===== src/rtl/cpu_run_monitor_pkg.sv =====
// Shared types and default parameters for the CPU run monitor.
// Includes the state encoding used by the controller FSM.
package cpu_run_monitor_pkg;

    typedef enum logic [1:0] {
        ST_IDLE = 2'd0,
        ST_RUN  = 2'd1,
        ST_DONE = 2'd2,
        ST_FAIL = 2'd3
    } run_state_t;

    localparam int DEF_NUM_CORES      = 1;
    localparam int DEF_CNT_WIDTH      = 32;
    localparam int DEF_TIMEOUT_CYCLES = 500000;

endpackage


===== src/rtl/cpu_run_monitor_capture.sv =====
// Per-core sticky finished flag plus finish-cycle capture register.
// Built only when CPU_RUN_MONITOR_CAPTURE_EN is defined.
module cpu_run_capture
    import cpu_run_monitor_pkg::*;
#(
    parameter int CNT_WIDTH = DEF_CNT_WIDTH
) (
    input  logic                 clk_sys,
    input  logic                 rst_b,
    input  logic                 clear,
    input  logic                 sample,
    input  logic                 core_done,
    input  logic [CNT_WIDTH-1:0] count,
    output logic                 done_flag,
    output logic [CNT_WIDTH-1:0] cycles
);

    always_ff @(posedge clk_sys) begin
        if (!rst_b) begin
            done_flag <= 1'b0;
            cycles    <= '0;
        end else if (clear) begin
            done_flag <= 1'b0;
            cycles    <= '0;
        end else if (sample && core_done && !done_flag) begin
            // first assertion wins; later edges of core_done are ignored
            done_flag <= 1'b1;
            cycles    <= count;
        end
    end

endmodule


===== src/rtl/cpu_run_monitor.sv =====
// Run controller and watchdog for NUM_CORES CPU cores.
// Optional macro CPU_RUN_MONITOR_CAPTURE_EN builds the per-core finish-cycle registers.
//
// state | meaning
// IDLE  | waiting for START, results of an aborted run held
// RUN   | cores enabled, cycle counter advancing, finishes captured
// DONE  | every core finished, results held
// FAIL  | cycle budget expired before all cores finished, results held
module cpu_run_monitor
    import cpu_run_monitor_pkg::*;
#(
    parameter int NUM_CORES      = DEF_NUM_CORES,
    parameter int CNT_WIDTH      = DEF_CNT_WIDTH,
    parameter int TIMEOUT_CYCLES = DEF_TIMEOUT_CYCLES
) (
    input  logic                           MAIN_CLOCK,
    input  logic                           MAIN_RESET_N,
    input  logic                           START,
    input  logic                           ABORT,
    input  logic [NUM_CORES-1:0]           CORE_DONE,
    output logic                           CORE_RUN,
    output logic                           BUSY,
    output logic                           ALL_DONE,
    output logic                           TIMEOUT,
    output logic [NUM_CORES-1:0]           DONE_MASK,
    output logic [CNT_WIDTH-1:0]           CYCLE_COUNT,
    output logic [NUM_CORES*CNT_WIDTH-1:0] CORE_CYCLES
);

    localparam logic [CNT_WIDTH-1:0] LIMIT = CNT_WIDTH'(TIMEOUT_CYCLES - 1);

    run_state_t           state_r;
    logic                 start_go;
    logic                 cap_en;
    logic [NUM_CORES-1:0] mask_upd;
    logic                 all_set;
    logic                 at_limit;
    logic [CNT_WIDTH-1:0] count_inc;

    always_comb begin
        start_go  = START && (state_r != ST_RUN);
        cap_en    = (state_r == ST_RUN) && !ABORT;
        mask_upd  = DONE_MASK | (CORE_DONE & {NUM_CORES{cap_en}});
        all_set   = &mask_upd;
        at_limit  = (CYCLE_COUNT == LIMIT);
        count_inc = (&CYCLE_COUNT) ? CYCLE_COUNT : CYCLE_COUNT + CNT_WIDTH'(1);
    end

    always_ff @(posedge MAIN_CLOCK) begin
        if (!MAIN_RESET_N) begin
            state_r     <= ST_IDLE;
            CORE_RUN    <= 1'b0;
            BUSY        <= 1'b0;
            ALL_DONE    <= 1'b0;
            TIMEOUT     <= 1'b0;
            CYCLE_COUNT <= '0;
        end else begin
            case (state_r)
                ST_RUN: begin
                    if (ABORT) begin
                        state_r  <= ST_IDLE;
                        CORE_RUN <= 1'b0;
                        BUSY     <= 1'b0;
                    end else if (all_set) begin
                        // completion beats the budget on the same edge
                        state_r     <= ST_DONE;
                        CORE_RUN    <= 1'b0;
                        BUSY        <= 1'b0;
                        ALL_DONE    <= 1'b1;
                        CYCLE_COUNT <= count_inc;
                    end else if (at_limit) begin
                        // count is left on the last budget cycle it reached
                        state_r  <= ST_FAIL;
                        CORE_RUN <= 1'b0;
                        BUSY     <= 1'b0;
                        TIMEOUT  <= 1'b1;
                    end else begin
                        CYCLE_COUNT <= count_inc;
                    end
                end
                default: begin
                    if (START) begin
                        state_r     <= ST_RUN;
                        CORE_RUN    <= 1'b1;
                        BUSY        <= 1'b1;
                        ALL_DONE    <= 1'b0;
                        TIMEOUT     <= 1'b0;
                        CYCLE_COUNT <= '0;
                    end
                end
            endcase
        end
    end

`ifdef CPU_RUN_MONITOR_CAPTURE_EN
    for (genvar g = 0; g < NUM_CORES; g++) begin : g_core
        cpu_run_capture #(
            .CNT_WIDTH (CNT_WIDTH)
        ) u_capture (
            .clk_sys   (MAIN_CLOCK),
            .rst_b     (MAIN_RESET_N),
            .clear     (start_go),
            .sample    (cap_en),
            .core_done (CORE_DONE[g]),
            .count     (CYCLE_COUNT),
            .done_flag (DONE_MASK[g]),
            .cycles    (CORE_CYCLES[g*CNT_WIDTH +: CNT_WIDTH])
        );
    end
`else
    always_ff @(posedge MAIN_CLOCK) begin
        if (!MAIN_RESET_N) begin
            DONE_MASK <= '0;
        end else if (start_go) begin
            DONE_MASK <= '0;
        end else begin
            DONE_MASK <= mask_upd;
        end
    end

    assign CORE_CYCLES = '0;
`endif

endmodule


===== config.mk =====
export PLATFORM = ihp-sg13g2
export DESIGN_NAME = cpu_run_monitor
export DESIGN_NICKNAME = d
export VERILOG_FILES = /design/src/rtl/cpu_run_monitor_pkg.sv /design/src/rtl/cpu_run_monitor_capture.sv /design/src/rtl/cpu_run_monitor.sv
export SDC_FILE = /design/constraint.sdc
export NUM_CORES = 1
export LEC_CHECK = 0
export ABC_AREA = 0
export BUFFER_PORTS_ARGS = -buffer_cell sg13g2_buf_4
export CAP_MARGIN = 0
export CORE_ASPECT_RATIO = 0.7
export CORE_MARGIN = 24
export CORE_UTILIZATION = 55
export CTS_BUF_LIST = sg13g2_buf_4
export DETAILED_ROUTE_END_ITERATION = 12
export GPL_TIMING_DRIVEN = 0
export PLACE_DENSITY = 0.8
export SLEW_MARGIN = 20
export SYNTH_ARGS = -nofsm -noshare
export SYNTH_HDL_FRONTEND = slang
export SYNTH_SLANG_ARGS = --single-unit

===== constraint.sdc =====
create_clock -name MAIN_CLOCK -period 3.2 [get_ports MAIN_CLOCK]
set_clock_uncertainty 0.2 [all_clocks]
set_input_delay 0.32 -clock MAIN_CLOCK [delete_from_list [all_inputs] [get_ports MAIN_CLOCK]]
set_output_delay 0.32 -clock MAIN_CLOCK [all_outputs]
set_load 0.02 [all_outputs]

==> summary.json, run 1 <==
{
  "number_of_antenna_violations_at_the_first_check_in_global_routing": 0,
  "period_share_pct": 67.10,
  "finalSetupViolations": 0,
  "yosysSeqAreaShare_pct": 38.89,
  "synth_seq_cells": 38,
  "gp_congestion": 0.5317,
  "startpoint_type": "flop",
  "metal3WireLength_mm": 5.959,
  "cts_root_buffer": "sg13g2_buf_4",
  "layout_min_cycle_time_ns": 2.147,
  "n_tap_cell": 0,
  "cts_setup_buffers": 0,
  "yosysUniqueCellTypes": 33,
  "drc": 0,
  "cp-end-kind": "flop",
  "initial_core_util_pct": 59.85,
  "route.antenna.remaining_nets": 0,
  "fanout_violations": 0,
  "detailroute.via_count": 2831,
  "clock_path_buffers": 2,
  "routed-wl-metal4_um": 649,
  "rows": 19,
  "cts_hold_buf": 0,
  "timing.slew.headroom_pct": 82.88,
  "clock-sinks": 38,
  "ys_top_cells_by_area": "sg13g2_dfrbpq_1 (39%), sg13g2_buf_1 (6.7%), sg13g2_nand2_1 (5.8%)",
  "worst_path_setup_slack_after_routing_ns": 1.053,
  "achievable-frequency_mhz": 465.8,
  "grt.total_usage_pct": 8.518,
  "hold_path_class": "flop to flop",
  "diodes_inserted": 0,
  "syn_avg_cell_area_um2": 13.60,
  "cts_tree": "done",
  "clkTransAtPathRegs_ns": 0.04,
  "post_synth_inst_count": 352,
  "post_route_cells_drive_above_1_share_pct": 13.47,
  "maxCapViolCount": 0,
  "dpl.hpwl_mm": 10.13,
  "first_iteration_detailed_routing_drc_count": 185,
  "timing.critical_path.arrival_ns": 2.03,
  "rsz0062_at_grt": "false",
  "run_status": "finished clean",
  "criticalPathCategory": "flop to flop",
  "pin_count": 74,
  "grt_pass1_vias": 2779,
  "synthFlopType": "sg13g2_dfrbpq_1",
  "routedLengthmetal2_mm": 5.862,
  "die_width_um": 159.5,
  "port_buffers": 41,
  "ir_drop_uv": 2093,
  "area_delta_synth_final_pct": 28.43,
  "final_net_count": 495,
  "crit_path_max_fanout": 8,
  "post_synth_instance_area_mm2": 0.004786,
  "nFillCells": 374,
  "dr.pass1.iters": 4,
  "layout_commonest_cell": "sg13g2_buf_1",
  "pin_count_of_the_biggest_net_entering_global_routing": 9,
  "tightest_slew_ns": 0.4293,
  "routed_via_density": 5.778,
  "sum_of_overflow_across_all_layers_after_global_routing": 0,
  "clock_latency_reported_for_the_late_side_of_the_worst_skew_pair_ns": 0.23,
  "total_length_of_routed_wires_mm": 12.55,
  "regToRegSetupSlack_ns": 1.05,
  "dieArea_mm2": 0.02011,
  "floorplan.core_area_mm2": 0.007998,
  "total_leakage_power_nw": 147.7,
  "power_density_relative_to_cell_area_mw_per_mm2": 157.1,
  "slew_viol_final": 0,
  "hold_viol_final": 0,
  "grt_pass1_wl_mm": 19.07,
  "detail_route.wl_per_cell_um": 25.61,
  "yosys.area.top_type": "sg13g2_dfrbpq_1",
  "layout_common_cells": "sg13g2_buf_1 (62), sg13g2_buf_4 (52), sg13g2_dfrbpq_1 (38), sg13g2_tiehi (38), sg13g2_nand2_1 (38)",
  "final.setup.tns_ns": 0,
  "die-height_um": 126.1,
  "worstPathRequired_ns": 3.08,
  "dpl_worst_slack_ns": 1.134,
  "numCtsBuffers": 9,
  "cts-resized-gates": 0,
  "cts-htree-levels": 3,
  "ys.warnings.count": 1,
  "synth_largest_type_area_fraction_pct": 38.89
}
## metrics by stage
| step | power (mW) | instance area (um2) | util, % | hold WS [ns] | std cells |
|---|---|---|---|---|---|
| detailed placement | 0.7527 | 6006 | 75.09 | 0.1159 | 479 |
| CTS | 0.9642 | 6147 | 76.86 | 0.1240 | 490 |
| global route | 1.003 | 6147 | 76.86 | 0.1368 | 490 |
| global placement | 0.7441 | 5875 | 73.46 | 0.1048 | 461 |
| floorplan | 0.7211 | 5280 | - | 0.1280 | 420 |
| finish | 0.9655 | 6147 | 76.86 | 0.1309 | 490 |
## cells by family after synthesis
logic type	after synthesis	share of synthesized area (%)
AO/OA/AOI/OAI	71	15.66
other	2	0.3033
buffers and inverters	65	9.818
AND/OR/NAND/NOR	174	34.57
flip-flops	38	38.89
multiplexers	2	0.7582
## registers in the layout (all words and copies together) (netlist names)
signal       count
CYCLE_COUNT     32
state_r          2
DONE_MASK        1
ALL_DONE         1
TIMEOUT          1
BUSY             1
## worst max-delay path, stage by stage (launching register included)
cell	delay, ns
sg13g2_dfrbpq_1	0.25
sg13g2_and4_1	0.22
sg13g2_nand3b_1	0.17
sg13g2_nor4_1	0.41
sg13g2_a221oi_1	0.16
sg13g2_buf_1	0.12
sg13g2_buf_2	0.10
sg13g2_buf_1	0.18
sg13g2_a221oi_1	0.18
## path summary, 6_finish.rpt
kind / from / end / cells after the start
max: CYCLE_COUNT[1] / CYCLE_COUNT[27] / 8
min: TIMEOUT / TIMEOUT / 2
max reg2reg: CYCLE_COUNT[1] / CYCLE_COUNT[27] / 8
min reg2reg: TIMEOUT / TIMEOUT / 2
## synth_stat cells, types with 3 or more instances
| cell type | count |
|---|---|
| sg13g2_and3_1 | 8 |
| sg13g2_nand2_1 | 38 |
| sg13g2_nor4_1 | 9 |
| sg13g2_dfrbpq_1 | 38 |
| sg13g2_a21o_1 | 21 |
| sg13g2_nor2b_1 | 6 |
| sg13g2_inv_1 | 14 |
| sg13g2_nand4_1 | 13 |
| sg13g2_a221oi_1 | 4 |
| sg13g2_o21ai_1 | 20 |
| sg13g2_buf_1 | 44 |
| sg13g2_nor2_1 | 25 |
| sg13g2_and2_1 | 9 |
| sg13g2_nand3_1 | 19 |
| sg13g2_nor3_1 | 13 |
| sg13g2_a21oi_1 | 24 |
| sg13g2_nand2b_1 | 10 |
| sg13g2_and4_1 | 9 |
| sg13g2_nand3b_1 | 3 |
| sg13g2_nor4_2 | 3 |
| sg13g2_buf_2 | 5 |
## where the power goes
| group | switching [mW] | internal, mW | total [mW] |
|---|---|---|---|
| logic | 0.0725 | 0.0314 | 0.104 |
| clock network | 0.110 | 0.105 | 0.214 |
| registers | 0.00201 | 0.645 | 0.647 |
## metal layers
layer   track usage [%]  share of wire (%)  vias up
Metal1                -                  -     1442
Metal2            20.36                 47     1261
Metal3            14.30                 47      121
Metal4           0.1357                5.2        7
Metal5                0               0.62        -
## final cells by class
class | instances | area, um2 | share of cell area [%]
clock buffer | 9 | 130.6 | 2.125
multi-input combinational | 247 | 2440 | 39.70
sequential | 38 | 1862 | 30.28
buffer | 51 | 393.7 | 6.405
tie | 70 | 508.0 | 8.264
timing repair buffer | 59 | 725.8 | 11.81
inverter | 14 | 76.20 | 1.240
clock inverter | 2 | 10.89 | 0.1771
Note: power is estimated with default switching activity, not from simulation.
==> run 2, diff against run 1 <==
--- a/config.mk
+++ b/config.mk
@@ -10,11 +10,11 @@
 export CAP_MARGIN = 0
 export CORE_ASPECT_RATIO = 0.7
 export CORE_MARGIN = 24
-export CORE_UTILIZATION = 55
+export CORE_UTILIZATION = 51
 export CTS_BUF_LIST = sg13g2_buf_4
 export DETAILED_ROUTE_END_ITERATION = 12
 export GPL_TIMING_DRIVEN = 0
-export PLACE_DENSITY = 0.8
+export PLACE_DENSITY = 0.78
 export SLEW_MARGIN = 20
 export SYNTH_ARGS = -nofsm -noshare
 export SYNTH_HDL_FRONTEND = slang
==> constraint.sdc (replaced) <==
create_clock -name MAIN_CLOCK -period 1.9 [get_ports MAIN_CLOCK]
set_clock_uncertainty 0.2 [all_clocks]
set_input_delay 0.19 -clock MAIN_CLOCK [delete_from_list [all_inputs] [get_ports MAIN_CLOCK]]
set_output_delay 0.19 -clock MAIN_CLOCK [all_outputs]
set_load 0.02 [all_outputs]
==> run 2 against run 1 <==
Against the previous run: design area grew 4.8%; cell count up 4.3%; worst hold slack got worse by 0.092 ns; power up 70%; sequential power is 68% higher; combinational power increased by 84%; clock power up 70%; sequential share of layout area decreased by 1.3 points; register-to-register slack got worse by 0.97 ns; critical path type unchanged; largest power group unchanged; critical path depth grew 2; first-iteration DRC count increased by 17%.
==> summary.json, run 2 (synthesized netlist as in run 1, its figures left out) <==
{
  "final_net_count": 516,
  "cts-htree-levels": 3,
  "total_power_mw": 1.645,
  "p_switching_uw": 315.2,
  "timing.critical_path.arrival_ns": 1.71,
  "route.antenna.remaining_nets": 0,
  "maxCapViolCount": 0,
  "post_route_cells_drive_above_1_share_pct": 17.81,
  "criticalPathCategory": "flop to flop",
  "total_length_of_routed_wires_mm": 13.25,
  "total_leakage_power_nw": 179.4,
  "die_width_um": 163.8,
  "rows": 20,
  "critPathLaunch": "CYCLE_COUNT[25]",
  "crit_path_max_fanout": 8,
  "final.setup.tns_ns": 0,
  "detail_route.wl_per_cell_um": 25.92,
  "floorplan.core_area_mm2": 0.008745,
  "startpoint_type": "flop",
  "placedInstanceArea_mm2": 0.006006,
  "hold_viol_final": 0,
  "achievable-frequency_mhz": 551.1,
  "die-height_um": 129.1,
  "initial_core_util_pct": 54.73,
  "grt.total_usage_pct": 8.626,
  "slew_viol_final": 0,
  "globalRoutemetal3Util_pct": 14.64,
  "finish.instance_area_mm2": 0.006439,
  "n_tap_cell": 0,
  "drc": 0,
  "dpl.hpwl_mm": 10.35,
  "layout_min_cycle_time_ns": 1.815,
  "logic_gate_share_of_total_power_pct": 11.6,
  "power_density_relative_to_cell_area_mw_per_mm2": 255.5,
  "register_area_mm2": 0.001869,
  "timing.slew.headroom_pct": 87.14,
  "period_share_pct": 95.51,
  "grt_pass1_vias": 2886,
  "rsz0062_at_grt": "false",
  "hold_path_startpoint": "ABORT",
  "clock-sinks": 38,
  "clockPowerShare_pct": 22.1,
  "pin_count": 74,
  "dr.pass1.iters": 4,
  "number_of_antenna_violations_at_the_first_check_in_global_routing": 0,
  "use_metal4_pct": 0.3077,
  "power.internal_mw": 1.330,
  "worstPathRequired_ns": 1.80,
  "max_flop_register": "CYCLE_COUNT",
  "area_delta_synth_final_pct": 34.53,
  "busiest_layer": "Metal2",
  "cp-end-kind": "flop",
  "sum_of_overflow_across_all_layers_after_global_routing": 0,
  "numCtsBuffers": 9,
  "seq_power_share_pct": 66.3,
  "diodes_inserted": 0,
  "clock_latency_reported_for_the_late_side_of_the_worst_skew_pair_ns": 0.23,
  "dieArea_mm2": 0.02114,
  "run_status": "finished clean",
  "finalSetupViolations": 0,
  "layout_common_cells": "sg13g2_buf_1 (67), sg13g2_buf_4 (61), sg13g2_tiehi (38), sg13g2_nand2_1 (37), sg13g2_dfrbpq_1 (34)",
  "multi_input_area_mm2": 0.002473,
  "hold_path_class": "primary input to flop",
  "nFillCells": 418,
  "reg.largest.list": "CYCLE_COUNT (32), state_r (2)",
  "largest_register_ff_count": 32,
  "detailroute.via_count": 2988,
  "cts_root_buffer": "sg13g2_buf_4",
  "fanout_violations": 0,
  "gp_congestion": 0.5165,
  "grt_pass1_wl_mm": 20.19,
  "metal2_usage_pct": 20.26,
  "layout_commonest_cell": "sg13g2_buf_1",
  "cts_tree": "done",
  "clkTransAtPathRegs_ns": 0.04,
  "port_buffers": 41,
  "power.share.switching_pct": 19.16,
  "ir_drop_uv": 2776,
  "routed_via_density": 5.847,
  "first_iteration_detailed_routing_drc_count": 217,
  "clock_path_buffers": 2,
  "pin_count_of_the_biggest_net_entering_global_routing": 9,
  "worstReg2RegStart": "CYCLE_COUNT[25]",
  "tightest_slew_ns": 0.3224
}
==> run 2: changes by cell type in the layout (fill, tap and decap cells not counted), moves of 2 or more <==
cell	delta
sg13g2_buf_1	+5
sg13g2_dfrbpq_1	-4
sg13g2_buf_2	+5
sg13g2_nor4_2	+2
sg13g2_nor4_1	-2
sg13g2_buf_4	+9
sg13g2_dfrbpq_2	+4
==> run 2: layout make-up <==
| type | count | share of cell area [%] |
|---|---|---|
| Buffer | 51 | 6.340 |
| Clock buffer | 9 | 2.029 |
| Clock inverter | 2 | 0.1691 |
| Inverter | 14 | 1.183 |
| Multi-Input combinational cell | 247 | 38.41 |
| Sequential cell | 38 | 29.02 |
| Tie cell | 70 | 7.890 |
| Timing Repair Buffer | 80 | 14.96 |
==> run 2: worst paths after layout <==
check	endpoint	slack (ns)	cells after the start
setup / recovery	CYCLE_COUNT[8]	0.09	10
hold / removal	state_r[0]	0.04	3
setup reg to reg	CYCLE_COUNT[8]	0.09	10
hold reg to reg	ALL_DONE	0.13	2
==> run 2: per-stage QoR <==
stage	util, %	hold WS, ns	instances	setup slack, ns
2_1_floorplan	-	0.1225	420	0.1936
3_3_place_gp	67.18	0.1066	461	0.01543
3_5_place_dp	68.67	0.1142	479	-0.1582
4_1_cts	71.27	0.01585	497	0.002494
5_1_grt	73.63	0.03180	511	0.003437
6_report	73.63	0.03925	511	0.08540
==> run 2: timing repair <==
item	4_1_cts	5_1_grt
hold buffers	1	0
resized for setup	8	24
endpoints found under the hold margin	1	0
setup buffers	6	14
setup endpoints to repair	29	29
pin swaps	5	12
==> run 2: critical path, stage by stage, from the launching register on <==
cell,delay [ns]
sg13g2_dfrbpq_1,0.28
sg13g2_and4_2,0.26
sg13g2_nand3_1,0.10
sg13g2_buf_4,0.11
sg13g2_nor4_2,0.15
sg13g2_a221oi_1,0.08
sg13g2_buf_2,0.11
sg13g2_buf_2,0.09
sg13g2_buf_2,0.13
sg13g2_a21o_1,0.12
sg13g2_o21ai_1,0.04
==> run 2: metal layers <==
metal | share of wire [%] | routed length, um
Metal5 | 0.023 | 3
Metal3 | 47 | 6291
Metal2 | 46 | 6156
Metal4 | 6.0 | 797
==> run 2: power groups by stage <==
stage,clock network [mW],registers [mW],logic [mW]
after detailed placement,0,1.10,0.165
after global routing,0.403,1.09,0.211
final,0.363,1.09,0.191
after CTS,0.372,1.09,0.169
after floorplan,0,1.10,0.110
after global placement,0,1.10,0.151
==> run 3, diff against run 2 <==
--- a/config.mk
+++ b/config.mk
@@ -6,15 +6,15 @@
 export NUM_CORES = 1
 export LEC_CHECK = 0
 export ABC_AREA = 0
-export BUFFER_PORTS_ARGS = -buffer_cell sg13g2_buf_4
 export CAP_MARGIN = 0
 export CORE_ASPECT_RATIO = 0.7
 export CORE_MARGIN = 24
-export CORE_UTILIZATION = 51
+export CORE_UTILIZATION = 55
 export CTS_BUF_LIST = sg13g2_buf_4
 export DETAILED_ROUTE_END_ITERATION = 12
+export DONT_BUFFER_PORTS = 1
 export GPL_TIMING_DRIVEN = 0
-export PLACE_DENSITY = 0.78
+export PLACE_DENSITY = 0.73
 export SLEW_MARGIN = 20
 export SYNTH_ARGS = -nofsm -noshare
 export SYNTH_HDL_FRONTEND = slang
==> run 3 against run 2 <==
Against the previous run: core utilization shrank 0.85 points; combinational power decreased by 8%; largest power group unchanged; power fell by 1.0%; clock power is 2% lower; design area fell by 9.6%; register-to-register slack worse by 0.02 ns; first-iteration DRC count grew 59%; critical path type unchanged; die area fell by 4.9%; maximum frequency shrank 0.90%; cell count down 10%; highest routed layer unchanged; non-clock buffer count decreased by 51; sequential power barely moved.
==> summary.json, run 3 (synthesized netlist as in run 1, its figures left out) <==
{
  "dr.pass1.iters": 4,
  "gp_congestion": 0.5308,
  "die_width_um": 159.5,
  "p_switching_uw": 305.4,
  "routed_via_density": 6.170,
  "worstPathRequired_ns": 1.79,
  "clock_path_buffers": 2,
  "logic_gate_share_of_total_power_pct": 10.8,
  "criticalPathCategory": "flop to flop",
  "n_tap_cell": 0,
  "cts_root_buffer": "sg13g2_buf_4",
  "port_buffers": 0,
  "detail_route.wl_per_cell_um": 27.23,
  "grt_pass1_wl_mm": 18.96,
  "fanout_violations": 0,
  "clock-sinks": 38,
  "post_route_cells_drive_above_1_share_pct": 13.48,
  "finalSetupViolations": 0,
  "timing.slew.headroom_pct": 87.38,
  "crit_path_max_fanout": 8,
  "dieArea_mm2": 0.02011,
  "hold_viol_final": 0,
  "period_share_pct": 96.37,
  "clkTransAtPathRegs_ns": 0.04,
  "first_iteration_detailed_routing_drc_count": 346,
  "pin_count": 74,
  "drc": 0,
  "dpl.hpwl_mm": 9.712,
  "numCtsBuffers": 9,
  "cts_tree": "done",
  "rsz0062_at_grt": "true",
  "final.setup.tns_ns": 0,
  "layout_common_cells": "sg13g2_buf_1 (58), sg13g2_tiehi (38), sg13g2_nand2_1 (37), sg13g2_tielo (32), sg13g2_nor2_1 (25)",
  "power.internal_mw": 1.323,
  "clock_latency_reported_for_the_late_side_of_the_worst_skew_pair_ns": 0.23,
  "sum_of_overflow_across_all_layers_after_global_routing": 0,
  "clockPowerShare_pct": 21.9,
  "floorplan.core_area_mm2": 0.007998,
  "total_leakage_power_nw": 160.3,
  "number_of_antenna_violations_at_the_first_check_in_global_routing": 0,
  "initial_core_util_pct": 59.85,
  "hold_path_class": "primary input to flop",
  "layout_commonest_cell": "sg13g2_buf_1",
  "achievable-frequency_mhz": 546.1,
  "grt.total_usage_pct": 8.444,
  "cts-htree-levels": 3,
  "cp-end-kind": "flop",
  "rows": 19,
  "route.antenna.remaining_nets": 0,
  "reg.largest.list": "CYCLE_COUNT (32), state_r (2)",
  "nFillCells": 392,
  "maxCapViolCount": 0,
  "layout_min_cycle_time_ns": 1.831,
  "startpoint_type": "flop",
  "power_density_relative_to_cell_area_mw_per_mm2": 279.8,
  "pin_count_of_the_biggest_net_entering_global_routing": 10,
  "worst_path_setup_slack_after_routing_ns": 0.06895,
  "total_length_of_routed_wires_mm": 12.53,
  "power.share.switching_pct": 18.75,
  "seq_power_share_pct": 67.2,
  "ir_drop_uv": 3700,
  "max_flop_register": "CYCLE_COUNT",
  "largest_register_ff_count": 32,
  "area_delta_synth_final_pct": 21.61,
  "detailroute.via_count": 2838,
  "die-height_um": 126.1,
  "diodes_inserted": 0,
  "timing.critical_path.arrival_ns": 1.73,
  "tightest_slew_ns": 0.3165,
  "dpl_worst_slack_ns": -0.2676,
  "grt_pass1_vias": 2683,
  "run_status": "finished clean",
  "slew_viol_final": 0,
  "final_net_count": 465
}
==> run 3: cell types whose count changed in the layout (fill, tap and decap cells not counted), sizes merged <==
cell / previous run / this run
buf: 139 / 85
dlygate4sd3: 1 / 4
==> run 3: power by group through the flow <==
stage	registers, mW	clock network [mW]	logic, mW
6_report	1.09	0.357	0.176
5_1_grt	1.09	0.401	0.193
4_1_cts	1.09	0.368	0.158
3_5_place_dp	1.11	0	0.149
3_3_place_gp	1.11	0	0.136
2_1_floorplan	1.10	0	0.110
==> run 3: timing repair <==
| action | in CTS | in global routing |
|---|---|---|
| setup buffers | 7 | 3 |
| setup endpoints to repair | 32 | 28 |
| hold buffers | 4 | 0 |
| pin swaps | 3 | 9 |
| gates resized for setup | 12 | 32 |
| endpoints found under the hold margin | 5 | 0 |
==> run 3: critical path, stage by stage (launching register included) <==
cell and delay (ns):
sg13g2_dfrbpq_1 0.31, sg13g2_and4_1 0.27, sg13g2_nand4_1 0.19, sg13g2_nor4_1 0.18
sg13g2_a221oi_1 0.07, sg13g2_buf_2 0.10, sg13g2_buf_4 0.08, sg13g2_buf_4 0.11
sg13g2_a21o_1 0.11, sg13g2_a21oi_1 0.08
==> run 3: cell type report <==
cell class	count	area (um2)	area share, %
sequential	38	1894	32.54
buffer	51	402.8	6.920
clock inverter	2	10.89	0.1870
inverter	14	76.20	1.309
multi-input combinational	247	2491	42.80
timing repair buffer	29	306.6	5.268
tie	70	508.0	8.728
clock buffer	9	130.6	2.244
==> run 3: worst paths after layout <==
path	from	endpoint	slack [ns]	cells past startpoint
min reg2reg	CYCLE_COUNT[31]	CYCLE_COUNT[31]	0.16	2
max reg2reg	CYCLE_COUNT[11]	CYCLE_COUNT[10]	0.07	9
max	CYCLE_COUNT[11]	CYCLE_COUNT[10]	0.07	9
min	ABORT	DONE_MASK	0.01	3
==> run 3: per-stage QoR <==
stage          std cells  total power, mW  hold slack [ns]  utilization [%]  area, um2
5_1_grt              460            1.689         0.001637            72.78       5821
3_5_place_dp         435            1.255           0.1447            67.38       5389
3_3_place_gp         420            1.242           0.1486            66.02       5280
2_1_floorplan        420            1.214           0.1225                -       5280
4_1_cts              457            1.619        0.0008583            71.10       5686
6_report             460            1.628          0.01353            72.78       5821
==> run 3: per-layer routing <==
layer	track usage (%)	vias to the layer above	routed length [um]
Metal1	-	1387	-
Metal3	14.73	140	6081
Metal5	0	-	94
Metal4	0.09050	10	697
Metal2	19.50	1301	5653
